===== config.mk =====
export PLATFORM = asap7
export DESIGN_NAME = qsgmii_tx_lane_mux
export DESIGN_NICKNAME = d
export VERILOG_FILES = /design/src/rtl/qsgmii_tx_lane_mux.sv
export SDC_FILE = /design/constraint.sdc
export NUM_CORES = 1
export LEC_CHECK = 0
export BUFFER_PORTS_ARGS = -buffer_cell BUFx4_ASAP7_75t_R
export CAP_MARGIN = 20
export CELL_PAD_IN_SITES_DETAIL_PLACEMENT = 1
export CELL_PAD_IN_SITES_GLOBAL_PLACEMENT = 2
export CORE_UTILIZATION = 33
export CORNER = WC
export CTS_CLUSTER_SIZE = 24
export DETAILED_ROUTE_END_ITERATION = 10
export PLACE_DENSITY = 0.89
export SLEW_MARGIN = 20
export SYNTH_ARGS = -nofsm -noshare
export SYNTH_HDL_FRONTEND = slang
export SYNTH_SLANG_ARGS = --single-unit

===== constraint.sdc =====
# times in ps, capacitances in fF
create_clock -name tx_clk -period 1308 [get_ports tx_clk]
set_clock_uncertainty 15 [all_clocks]
set_input_delay 327 -clock tx_clk [delete_from_list [all_inputs] [get_ports tx_clk]]
set_output_delay 327 -clock tx_clk [all_outputs]
set_load 1 [all_outputs]

===== src/rtl/qsgmii_tx_lane_mux.sv =====
// QSGMII transmit lane aggregator: lane-0 K28.5->K28.1 marker, running-disparity tracking, idle D5.6/D16.2 fixup.
// Optional fixup statistics counter enabled by macro QSGMII_TX_FIXUP_STATS_EN.
module qsgmii_tx_lane_mux #(
    parameter bit LANE0_K28_1 = 1'b1,
    parameter bit IDLE_FIXUP  = 1'b1
) (
    input  logic        tx_clk,
    input  logic        tx_reset,
    input  logic [31:0] port_data,
    input  logic [3:0]  port_is_k,
    output logic [31:0] serdes_data,
`ifdef QSGMII_TX_FIXUP_STATS_EN
    output logic [15:0] fixup_count,
`endif
    output logic [3:0]  serdes_is_k,
    output logic        rd_positive
);

    localparam logic [7:0] K28_5 = 8'hBC;
    localparam logic [7:0] K28_1 = 8'h3C;
    localparam logic [7:0] D5_6  = 8'hC5;
    localparam logic [7:0] D16_2 = 8'h50;

    logic [31:0] data_q, data_d;
    logic [3:0]  is_k_q, is_k_d;
    logic        rd_q, rd_d;
    logic [3:0]  prev_k285_q, prev_k285_d;
    logic [2:0]  fix_lanes;

    // A byte flips disparity when exactly one of its 6b/4b sub-blocks is unbalanced.
    function automatic logic rd_flip(input logic [7:0] b, input logic k);
        logic u6;
        logic u4;
        case (b[4:0])
            5'd0, 5'd1, 5'd2, 5'd4, 5'd8, 5'd15, 5'd16, 5'd23,
            5'd24, 5'd27, 5'd29, 5'd30, 5'd31: u6 = 1'b1;
            5'd28:                             u6 = k;
            default:                           u6 = 1'b0;
        endcase
        u4 = (b[7:5] == 3'd0) || (b[7:5] == 3'd4) || (b[7:5] == 3'd7);
        return u6 ^ u4;
    endfunction

    always_comb begin
        logic       rd;
        logic [7:0] in_b;
        logic [7:0] out_b;
        logic       k;
        logic       is_k285;
        data_d      = '0;
        is_k_d      = port_is_k;
        prev_k285_d = '0;
        fix_lanes   = '0;
        rd          = rd_q;
        for (int p = 0; p < 4; p++) begin
            in_b    = port_data[8*p +: 8];
            k       = port_is_k[p];
            is_k285 = k && (in_b == K28_5);
            out_b   = in_b;
            if (LANE0_K28_1 && (p == 0) && is_k285)
                out_b = K28_1;
            if (IDLE_FIXUP && prev_k285_q[p] && !k && ((in_b == D5_6) || (in_b == D16_2))) begin
                out_b = rd ? D16_2 : D5_6;
                if (out_b != in_b)
                    fix_lanes = fix_lanes + 3'd1;
            end
            rd                  = rd ^ rd_flip(out_b, k);
            data_d[8*p +: 8]    = out_b;
            prev_k285_d[p]      = is_k285;
        end
        rd_d = rd;
    end

    always_ff @(posedge tx_clk) begin
        if (tx_reset) begin
            data_q      <= '0;
            is_k_q      <= '0;
            rd_q        <= 1'b0;
            prev_k285_q <= '0;
        end else begin
            data_q      <= data_d;
            is_k_q      <= is_k_d;
            rd_q        <= rd_d;
            prev_k285_q <= prev_k285_d;
        end
    end

    assign serdes_data = data_q;
    assign serdes_is_k = is_k_q;
    assign rd_positive = rd_q;

`ifdef QSGMII_TX_FIXUP_STATS_EN
    logic [15:0] cnt_q, cnt_d;
    logic [16:0] cnt_sum;

    // Saturating: the sum is one bit wider so overflow is detectable.
    always_comb begin
        cnt_sum = {1'b0, cnt_q} + {14'd0, fix_lanes};
        cnt_d   = cnt_sum[16] ? 16'hFFFF : cnt_sum[15:0];
    end

    always_ff @(posedge tx_clk) begin
        if (tx_reset)
            cnt_q <= '0;
        else
            cnt_q <= cnt_d;
    end

    assign fixup_count = cnt_q;
`else
    logic unused_fix;
    assign unused_fix = ^fix_lanes;
`endif

endmodule


==> results.json, run 1 <==
{
  "floorplan.initialDensity": 0.3365,
  "placementRows": 39,
  "crit_family": "simple AND/OR/NAND/NOR gates",
  "cts_hold_buffers": 0,
  "yosys.area.top_type": "DFFHQNx1",
  "drt_first_pass_iters": 2,
  "drc": 0,
  "cpPeakStageDelay_ps": 89,
  "p_int_uw": 54.61,
  "netlist_instances": 322,
  "cts_buffer_depth": 2,
  "tritoncts": "built",
  "synth_top_area_frac": 0.3172,
  "yosys_most_used_dff": "DFFHQNx1",
  "critPathSlowestCell": "OR5x1",
  "combinationalPowerShare": 0.327,
  "syn_nets": 360,
  "sequentialPowerShare": 0.409,
  "powerDensity_mw_per_mm2": 1622,
  "p_total_uw": 76.12,
  "netlist_top_cells_count": "INVx1, DFFHQNx1, AND2x2",
  "ys_seq_area_frac": 0.3172,
  "worstSetupEndpointType": "flop",
  "syn_avg_cell_area_um2": 0.1170,
  "cts_root_buf": "BUFx4",
  "fin_crit_sh": 0.8574,
  "h-tree-depth": 2,
  "min_path_type": "reg -> reg",
  "io_buffer_count": 74,
  "syn_area_um2": 37.69,
  "postCtsSetupRepairBufs": 0,
  "p_sw_uw": 20.95,
  "cts_num_sinks": 41,
  "max_clock_freq_ghz": 0.8917,
  "grt_pass1_vias": 2910,
  "ant_nets": 0,
  "layout-drive-gt1-share": 0.4231,
  "synth.most_common_cell": "INVx1",
  "clkLatencyLatePin_ps": 82,
  "cts-resized-gates": 0,
  "wl_per_cell_um": 1.645,
  "drtIter0Drc": 57,
  "r2r_slack_ps": 407,
  "rsz0062_at_grt": "no",
  "yosys-top-cells-area": "DFFHQNx1, AND2x2, INVx1",
  "maxCapViolCount": 0,
  "fp.dieArea_um2": 160.9,
  "netSwitchingFraction": 0.2753,
  "num_vias": 2770,
  "ys_seq_elements": 41,
  "tns_ps": 0,
  "critPathMaxFanout": 6,
  "final.min_clock_period_ps": 1121,
  "cp.arrival_ps": 1167,
  "regArea_um2": 11.96,
  "layout.nets": 427,
  "clock_power_share": 0.264,
  "worstMarginPinSlew_ps": 161.5,
  "max_slew_margin": 0.4953,
  "ys_warn_count": 1,
  "via_per_inst": 5.919,
  "multi_input_area_um2": 21.01,
  "hold_viol": 0,
  "nFillCells": 735,
  "path_buf_inv": 2,
  "crit_required_ps": 1354,
  "clk_pin_slew_worst_paths_ps": 37,
  "p_leak_uw": 0.5540,
  "final_area_um2": 46.92,
  "diodes": 0,
  "gr-usage-all-layers": 0.06071,
  "yosysUniqueCellTypes": 37,
  "syn_to_final_growth_pct": 24.49,
  "cts_made_buffers": 5,
  "drv_slew": 0,
  "die_w_um": 12.69,
  "startpoint_type": "input port",
  "crit_top_cell": "OA31x2",
  "hpwlAfterDp_um": 649.8,
  "drt-total-wl_um": 770,
  "place_inst": 460,
  "gr-total-overflow": 0,
  "setup_viol": 0,
  "top_level_ports": 75,
  "gp_congestion": 0.4939,
  "status": "finished clean",
  "grt_max_degree": 17,
  "crit_chain": "BUFx4 > INVx1 > OR5x1 > OA31x2 > OR4x1 > AND5x1 > OR5x1 > OA31x2 > OR3x1 > AO21x2 > AND2x2 > OAI22x1 > XNOR2x1 > OA211x2 > OA31x2 > XNOR2x1 > AND2x4",
  "coreArea_um2": 112.0,
  "fin_cells": 468,
  "die_y_um": 12.69,
  "grt_pass1_wl_um": 1301,
  "dpl_cell_area_um2": 45.93,
  "path_class": "in -> reg",
  "synthArstFlopShare": 0,
  "vdd_drop_max_uv": 727.6
}
==> cell families after synthesis <==
group | count (synthesis) | synth area share
buffers and inverters | 85 | 0.1253
AOI/OAI and AO/OA | 57 | 0.1915
adders and majority gates | 2 | 0.006963
DFF | 41 | 0.3172
and+or+nand+nor | 130 | 0.3280
xor gates and xnor gates | 7 | 0.03095
==> per-stage QoR <==
stage	utilization	setup slack, ps	hold slack [ps]
6_report	0.4188	186.6	140.7
5_1_grt	0.4188	171.6	148.0
4_1_cts	0.4188	190.3	142.6
3_5_place_dp	0.4100	98.89	141.2
3_3_place_gp	0.4100	113.6	137.5
2_1_floorplan	-	155.9	126.5
==> final cells by class <==
type,count,area share
inverters,70,0.06526
clock buffers,8,0.02113
flip-flops and latches,41,0.2548
repair buffers,75,0.1625
well taps,78,0.04848
multi-input cells,196,0.4478
==> flip-flops by register name, summed over array words and instances, names as in the netlist <==
name	count
prev_k285_q	4
serdes_data	32
rd_positive	1
serdes_is_k	4
==> final timing paths <==
kind / end / depth (start not counted) / from
worst max-delay path: rd_positive / 17 / port_data[6]
worst min-delay path: serdes_data[10] / 3 / prev_k285_q[1]
worst max register to register: rd_positive / 15 / prev_k285_q[0]
worst min register to register: serdes_data[10] / 3 / prev_k285_q[1]
==> layout by cell type (no fill, tap or decap), types with 8 or more instances in the layout <==
cell type,netlist,layout
AND3x1,17,17
OR3x1,10,10
OR4x1,8,8
AO21x1,16,16
AOI21x1,8,8
NAND2x1,12,12
BUFx4,0,79
DFFHQNx1,41,41
AND2x2,35,35
NOR2x1,16,16
INVx1,70,70
OA21x2,8,8
==> layer usage <==
| layer | wire length, µm | track usage | up-vias | share of wire |
|---|---|---|---|---|
| M2 | 290 | 0.1220 | 1423 | 0.38 |
| M1 | - | - | 1187 | - |
| M6 | 0 | 0 | 0 | 0 |
| M5 | 42 | 0.02687 | 0 | 0.055 |
| M4 | 44 | 0.01571 | 49 | 0.057 |
| M3 | 393 | 0.1300 | 111 | 0.51 |
| M7 | 0 | 0 | - | 0 |
==> worst reg2reg max path, stage by stage (launching register included) <==
cell	delay [ps]
DFFHQNx1	85
OR5x1	81
OA31x2	43
OR4x1	78
AND5x1	47
OR5x1	85
OA31x2	55
OR3x1	58
AO21x2	56
AND2x2	40
OAI22x1	25
XNOR2x1	51
OA211x2	54
OA31x2	45
XNOR2x1	34
AND2x4	30
==> power groups by stage <==
| stage | logic, µW | registers [µW] | clock network (µW) |
|---|---|---|---|
| detailed placement | 25.1 | 32.2 | 0 |
| floorplan | 18.1 | 32.0 | 0 |
| CTS | 25.1 | 31.2 | 20.7 |
| global route | 26.3 | 31.2 | 21.5 |
| finish | 24.9 | 31.2 | 20.1 |
| global placement | 24.8 | 32.2 | 0 |
Power figures use the tool's default switching activity.
==> run 2: changes to the inputs <==
- MAX_ROUTING_LAYER: default -> M5
- SKIP_LAST_GASP: default -> 1
==> run 2 against run 1 <==
  * Clock-buffer cell count decreased by 1
  * First-iteration DRC count decreased by 7.0%
  * Flip-flop and latch count unchanged
  * Die area unchanged
  * Sequential power about the same
  * Register-to-register slack improved by 6 ps
  * Critical path depth unchanged
  * Combinational power about the same
  * Fmax increased by 0.44%
  * Clock power decreased by 17%
  * Total power decreased by 4.6%
  * Via count decreased by 0.58%
  * Largest power group unchanged
==> results.json, run 2 (synthesis results as in run 1) <==
{
  "drt-total-wl_um": 764,
  "grt_pass1_vias": 2845,
  "hold_path_depth": 3,
  "wl_m4_um": 30,
  "final_cell_mix": "BUFx4, INVx1, DFFHQNx1",
  "setup_slack_ps": 191.5,
  "max_slew_margin": 0.4907,
  "h-tree-depth": 2,
  "gr-usage-all-layers": 0.07970,
  "critPathMaxFanout": 6,
  "status": "finished clean",
  "rsz0062_at_grt": "no",
  "r2r_cells": 15,
  "clkLatencyLatePin_ps": 81,
  "postCtsSetupRepairBufs": 0,
  "cts_made_buffers": 5,
  "layout.nets": 427,
  "die_y_um": 12.69,
  "path_class": "in -> reg",
  "syn_to_final_growth_pct": 23.91,
  "cts-resized-gates": 0,
  "tritoncts": "built",
  "crit_required_ps": 1355,
  "diodes": 0,
  "drc": 0,
  "gp_congestion": 0.5183,
  "layout_commonest_cell": "BUFx4",
  "place_ws_ps": 101.8,
  "num_vias": 2754,
  "layout-drive-gt1-share": 0.4231,
  "placementRows": 39,
  "regArea_um2": 11.96,
  "coreArea_um2": 112.0,
  "multi_input_area_um2": 21.01,
  "io_buffer_count": 74,
  "m3WireLength_um": 384,
  "wl_per_cell_um": 1.632,
  "fin_cells": 468,
  "nFillCells": 751,
  "gr-total-overflow": 0,
  "vdd_drop_max_uv": 681.4,
  "cts_buffer_depth": 2,
  "top_level_ports": 75,
  "die_w_um": 12.69,
  "startpoint_type": "input port",
  "p_leak_uw": 0.5484,
  "hpwlAfterDp_um": 644.3,
  "final.min_clock_period_ps": 1117,
  "drt_first_pass_iters": 2,
  "maxCapViolCount": 0,
  "largest_register_ffs": 32,
  "holdWs_ps": 140.4,
  "floorplan.initialDensity": 0.3365,
  "cts_num_sinks": 41,
  "powerDensity_mw_per_mm2": 1554,
  "cts_hold_buffers": 0,
  "cp.arrival_ps": 1163,
  "dr.max_layer_used": "M5",
  "max_clock_freq_ghz": 0.8956,
  "fp.dieArea_um2": 160.9,
  "fin_crit_sh": 0.8536,
  "ant_nets": 0,
  "hold_viol": 0,
  "drv_slew": 0,
  "via_per_inst": 5.885,
  "worstMarginPinSlew_ps": 163.0,
  "drt-m2-wl_um": 304,
  "place_inst": 460,
  "setup_viol": 0,
  "clk_pin_slew_worst_paths_ps": 35,
  "min_path_type": "reg -> reg",
  "tns_ps": 0,
  "cts_root_buf": "BUFx4",
  "grt_max_degree": 17,
  "grt_pass1_wl_um": 1310,
  "drtIter0Drc": 53,
  "worstSetupEndpointType": "flop"
}
[run 2: cell types whose count changed in the layout (fill, tap and decap cells not counted)]
cell,before,now
BUFx4f,0,1
BUFx10,2,0
INVx3,0,1
[run 2: path summary, 6_finish.rpt]
kind | from | endpoint | slack, ps
setup / recovery | port_data[6] | rd_positive | 191
hold / removal | prev_k285_q[0] | serdes_data[4] | 140
setup reg to reg | prev_k285_q[0] | rd_positive | 414
hold reg to reg | prev_k285_q[0] | serdes_data[4] | 140
[run 2: report_power, final]
| part | total (µW) | switching [µW] | internal [µW] |
|---|---|---|---|
| Combinational | 24.9 | 11.2 | 13.3 |
| Sequential | 31.1 | 0.663 | 30.3 |
| Clock | 16.6 | 9.25 | 7.32 |
[run 2: metal layers]
| metal | vias up | track usage |
|---|---|---|
| M5 | 0 | 0.02763 |
| M6 | 0 | - |
| M1 | 1187 | - |
| M4 | 47 | 0.01276 |
| M3 | 106 | 0.1264 |
| M7 | - | - |
| M2 | 1414 | 0.1307 |
[run 2: worst max-delay path, cell delays in order]
cell	delay, ps
BUFx4	31
INVx1	19
OR5x1	89
OA31x2	43
OR4x1	79
AND5x1	47
OR5x1	84
OA31x2	54
OR3x1	58
AO21x2	55
AND2x2	40
OAI22x1	25
XNOR2x1	50
OA211x2	53
OA31x2	45
XNOR2x1	34
AND2x4	30
[run 2: cell type report]
type,instances,area share
Tap cell,78,0.04870
Clock buffer,7,0.01499
Timing Repair Buffer,75,0.1633
Clock inverter,1,0.001561
Sequential cell,41,0.2560
Multi-Input combinational cell,196,0.4499
Inverter,70,0.06556
[run 2: per-stage QoR]
stage,area [µm²],util,total power [µW]
floorplan,37.69,-,50.08
global placement,45.93,0.4100,57.05
detailed placement,45.93,0.4100,57.31
CTS,46.70,0.4169,73.58
global route,46.70,0.4169,75.62
finish,46.70,0.4169,72.59
==> run 3: changes to the inputs <==
- ABC_AREA: default -> 1
- BUFFER_PORTS_ARGS: -buffer_cell BUFx4_ASAP7_75t_R -> -buffer_cell BUFx2_ASAP7_75t_R
- CORE_UTILIZATION: 33 -> 34
- PLACE_DENSITY: 0.89 -> 0.91
==> run 3 against run 2 <==
  * Global-route usage rose by 0.89 points
  * Non-clock buffer count rose by 21
  * Flip-flop and latch count did not move
  * Clock-buffer cell count is the same
==> results.json, run 3 <==
{
  "setup_viol": 0,
  "final.min_clock_period_ps": 1226,
  "placementRows": 42,
  "die_w_um": 13.59,
  "setup_slack_ps": 82.11,
  "startpoint_type": "input port",
  "worstMarginPinSlew_ps": 181.0,
  "yosys_most_used_dff": "DFFHQNx1",
  "netlist_instances": 423,
  "ys_seq_area_frac": 0.2619,
  "drv_slew": 0,
  "top_level_ports": 75,
  "drt-total-wl_um": 938,
  "drt_first_pass_iters": 2,
  "cp.arrival_ps": 1269,
  "hold_viol": 0,
  "crit_top_cell": "OAI21x1",
  "rsz0062_at_grt": "no",
  "nFillCells": 939,
  "io_buffer_count": 74,
  "clk_pin_slew_worst_paths_ps": 36,
  "layout_commonest_cell": "INVx1",
  "cts_buffer_depth": 2,
  "grt_max_degree": 21,
  "critPathSlowestCell": "AO21x2",
  "via_per_inst": 5.540,
  "min_path_type": "reg -> reg",
  "ys_seq_elements": 41,
  "max_clock_freq_ghz": 0.8157,
  "ant_nets": 0,
  "cpPeakStageDelay_ps": 51,
  "p_leak_uw": 0.5582,
  "critPathMaxFanout": 6,
  "postCtsSetupRepairBufs": 0,
  "vdd_drop_max_uv": 551.5,
  "cts_root_buf": "BUFx4",
  "yosysUniqueCellTypes": 27,
  "synth_top_area_frac": 0.2619,
  "netlist_top_cells_count": "INVx1, NOR2x1, DFFHQNx1",
  "hpwlAfterDp_um": 811.5,
  "wl_per_cell_um": 1.563,
  "grt_pass1_wl_um": 1606,
  "fp.dieArea_um2": 184.6,
  "p_total_uw": 77.58,
  "place_inst": 593,
  "cts_num_sinks": 41,
  "syn_area_um2": 45.65,
  "path_class": "in -> reg",
  "synth.most_common_cell": "INVx1",
  "drc": 0,
  "num_vias": 3324,
  "fin_util": 0.4184,
  "syn_to_final_growth_pct": 20.12,
  "syn_avg_cell_area_um2": 0.1079,
  "layout.nets": 554,
  "final_cell_mix": "INVx1, BUFx2, NOR2x1",
  "worstSetupEndpointType": "flop",
  "yosys.area.top_type": "DFFHQNx1",
  "cts_made_buffers": 5,
  "drtIter0Drc": 31,
  "diodes": 0,
  "synthArstFlopShare": 0,
  "coreArea_um2": 131.0,
  "fin_cells": 600,
  "place_ws_ps": -13.31,
  "status": "finished clean",
  "powerDensity_mw_per_mm2": 1415,
  "gp_congestion": 0.5581,
  "tritoncts": "built",
  "largest_register_ffs": 32,
  "cts_hold_buffers": 0,
  "gr-total-overflow": 0,
  "grt_pass1_vias": 3597,
  "yosys-top-cells-area": "DFFHQNx1, NOR2x1, OAI21x1",
  "floorplan.initialDensity": 0.3484,
  "maxCapViolCount": 0,
  "h-tree-depth": 2,
  "syn_nets": 461,
  "fin_crit_sh": 0.9372,
  "max_slew_margin": 0.4342,
  "die_y_um": 13.59,
  "ys_warn_count": 1,
  "tns_ps": 0,
  "gr-usage-all-layers": 0.08864,
  "cts-resized-gates": 0,
  "layout-drive-gt1-share": 0.2965,
  "clkLatencyLatePin_ps": 83,
  "crit_required_ps": 1351
}
run 3: path summary, 6_finish.rpt:
check	from	endpoint	slack, ps	cells after the start
max	port_data[6]	rd_positive	82	32
min	rd_positive	serdes_data[4]	117	2
max reg2reg	prev_k285_q[0]	rd_positive	266	30
min reg2reg	rd_positive	serdes_data[4]	117	2
run 3: logic make-up after synthesis:
group	share of synthesized area
AND/OR/NAND/NOR	0.3491
AO/OA/AOI/OAI	0.2335
flip-flops	0.2619
XOR/XNOR	0.02459
buffers and inverters	0.1309
run 3: area by class of cell:
type | count | area [µm²] | share of cell area
Multi-Input combinational cell | 260 | 27.72 | 0.5055
Timing Repair Buffer | 96 | 6.998 | 0.1276
Inverter | 112 | 5.016 | 0.09147
Tap cell | 84 | 2.449 | 0.04467
Clock buffer | 7 | 0.6998 | 0.01276
Sequential cell | 41 | 11.96 | 0.2180
run 3: power breakdown:
group	switching, µW	internal [µW]
Clock	9.17	7.08
Sequential	0.641	30.2
Combinational	17.5	12.4
run 3: layer usage:
| layer | global-route usage | wire, µm |
|---|---|---|
| M2 | 0.1448 | 393 |
| M3 | 0.1407 | 456 |
| M4 | 0.02329 | 51 |
| M5 | 0.02136 | 37 |
| M6 | - | 0 |
| M7 | - | 0 |
run 3: worst max-delay path: cells and delay by family:
kind | cells | cell delay [ps]
buffers and inverters | 6 | 116
AO/OA/AOI/OAI | 14 | 447
AND/OR/NAND/NOR | 12 | 373
run 3: metrics by stage:
| step | hold slack, ps | cell area [µm²] |
|---|---|---|
| 2_1_floorplan | 106.1 | 45.65 |
| 3_3_place_gp | 120.1 | 54.14 |
| 3_5_place_dp | 117.5 | 54.14 |
| 4_1_cts | 118.4 | 54.84 |
| 5_1_grt | 124.4 | 54.84 |
| 6_report | 116.9 | 54.84 |
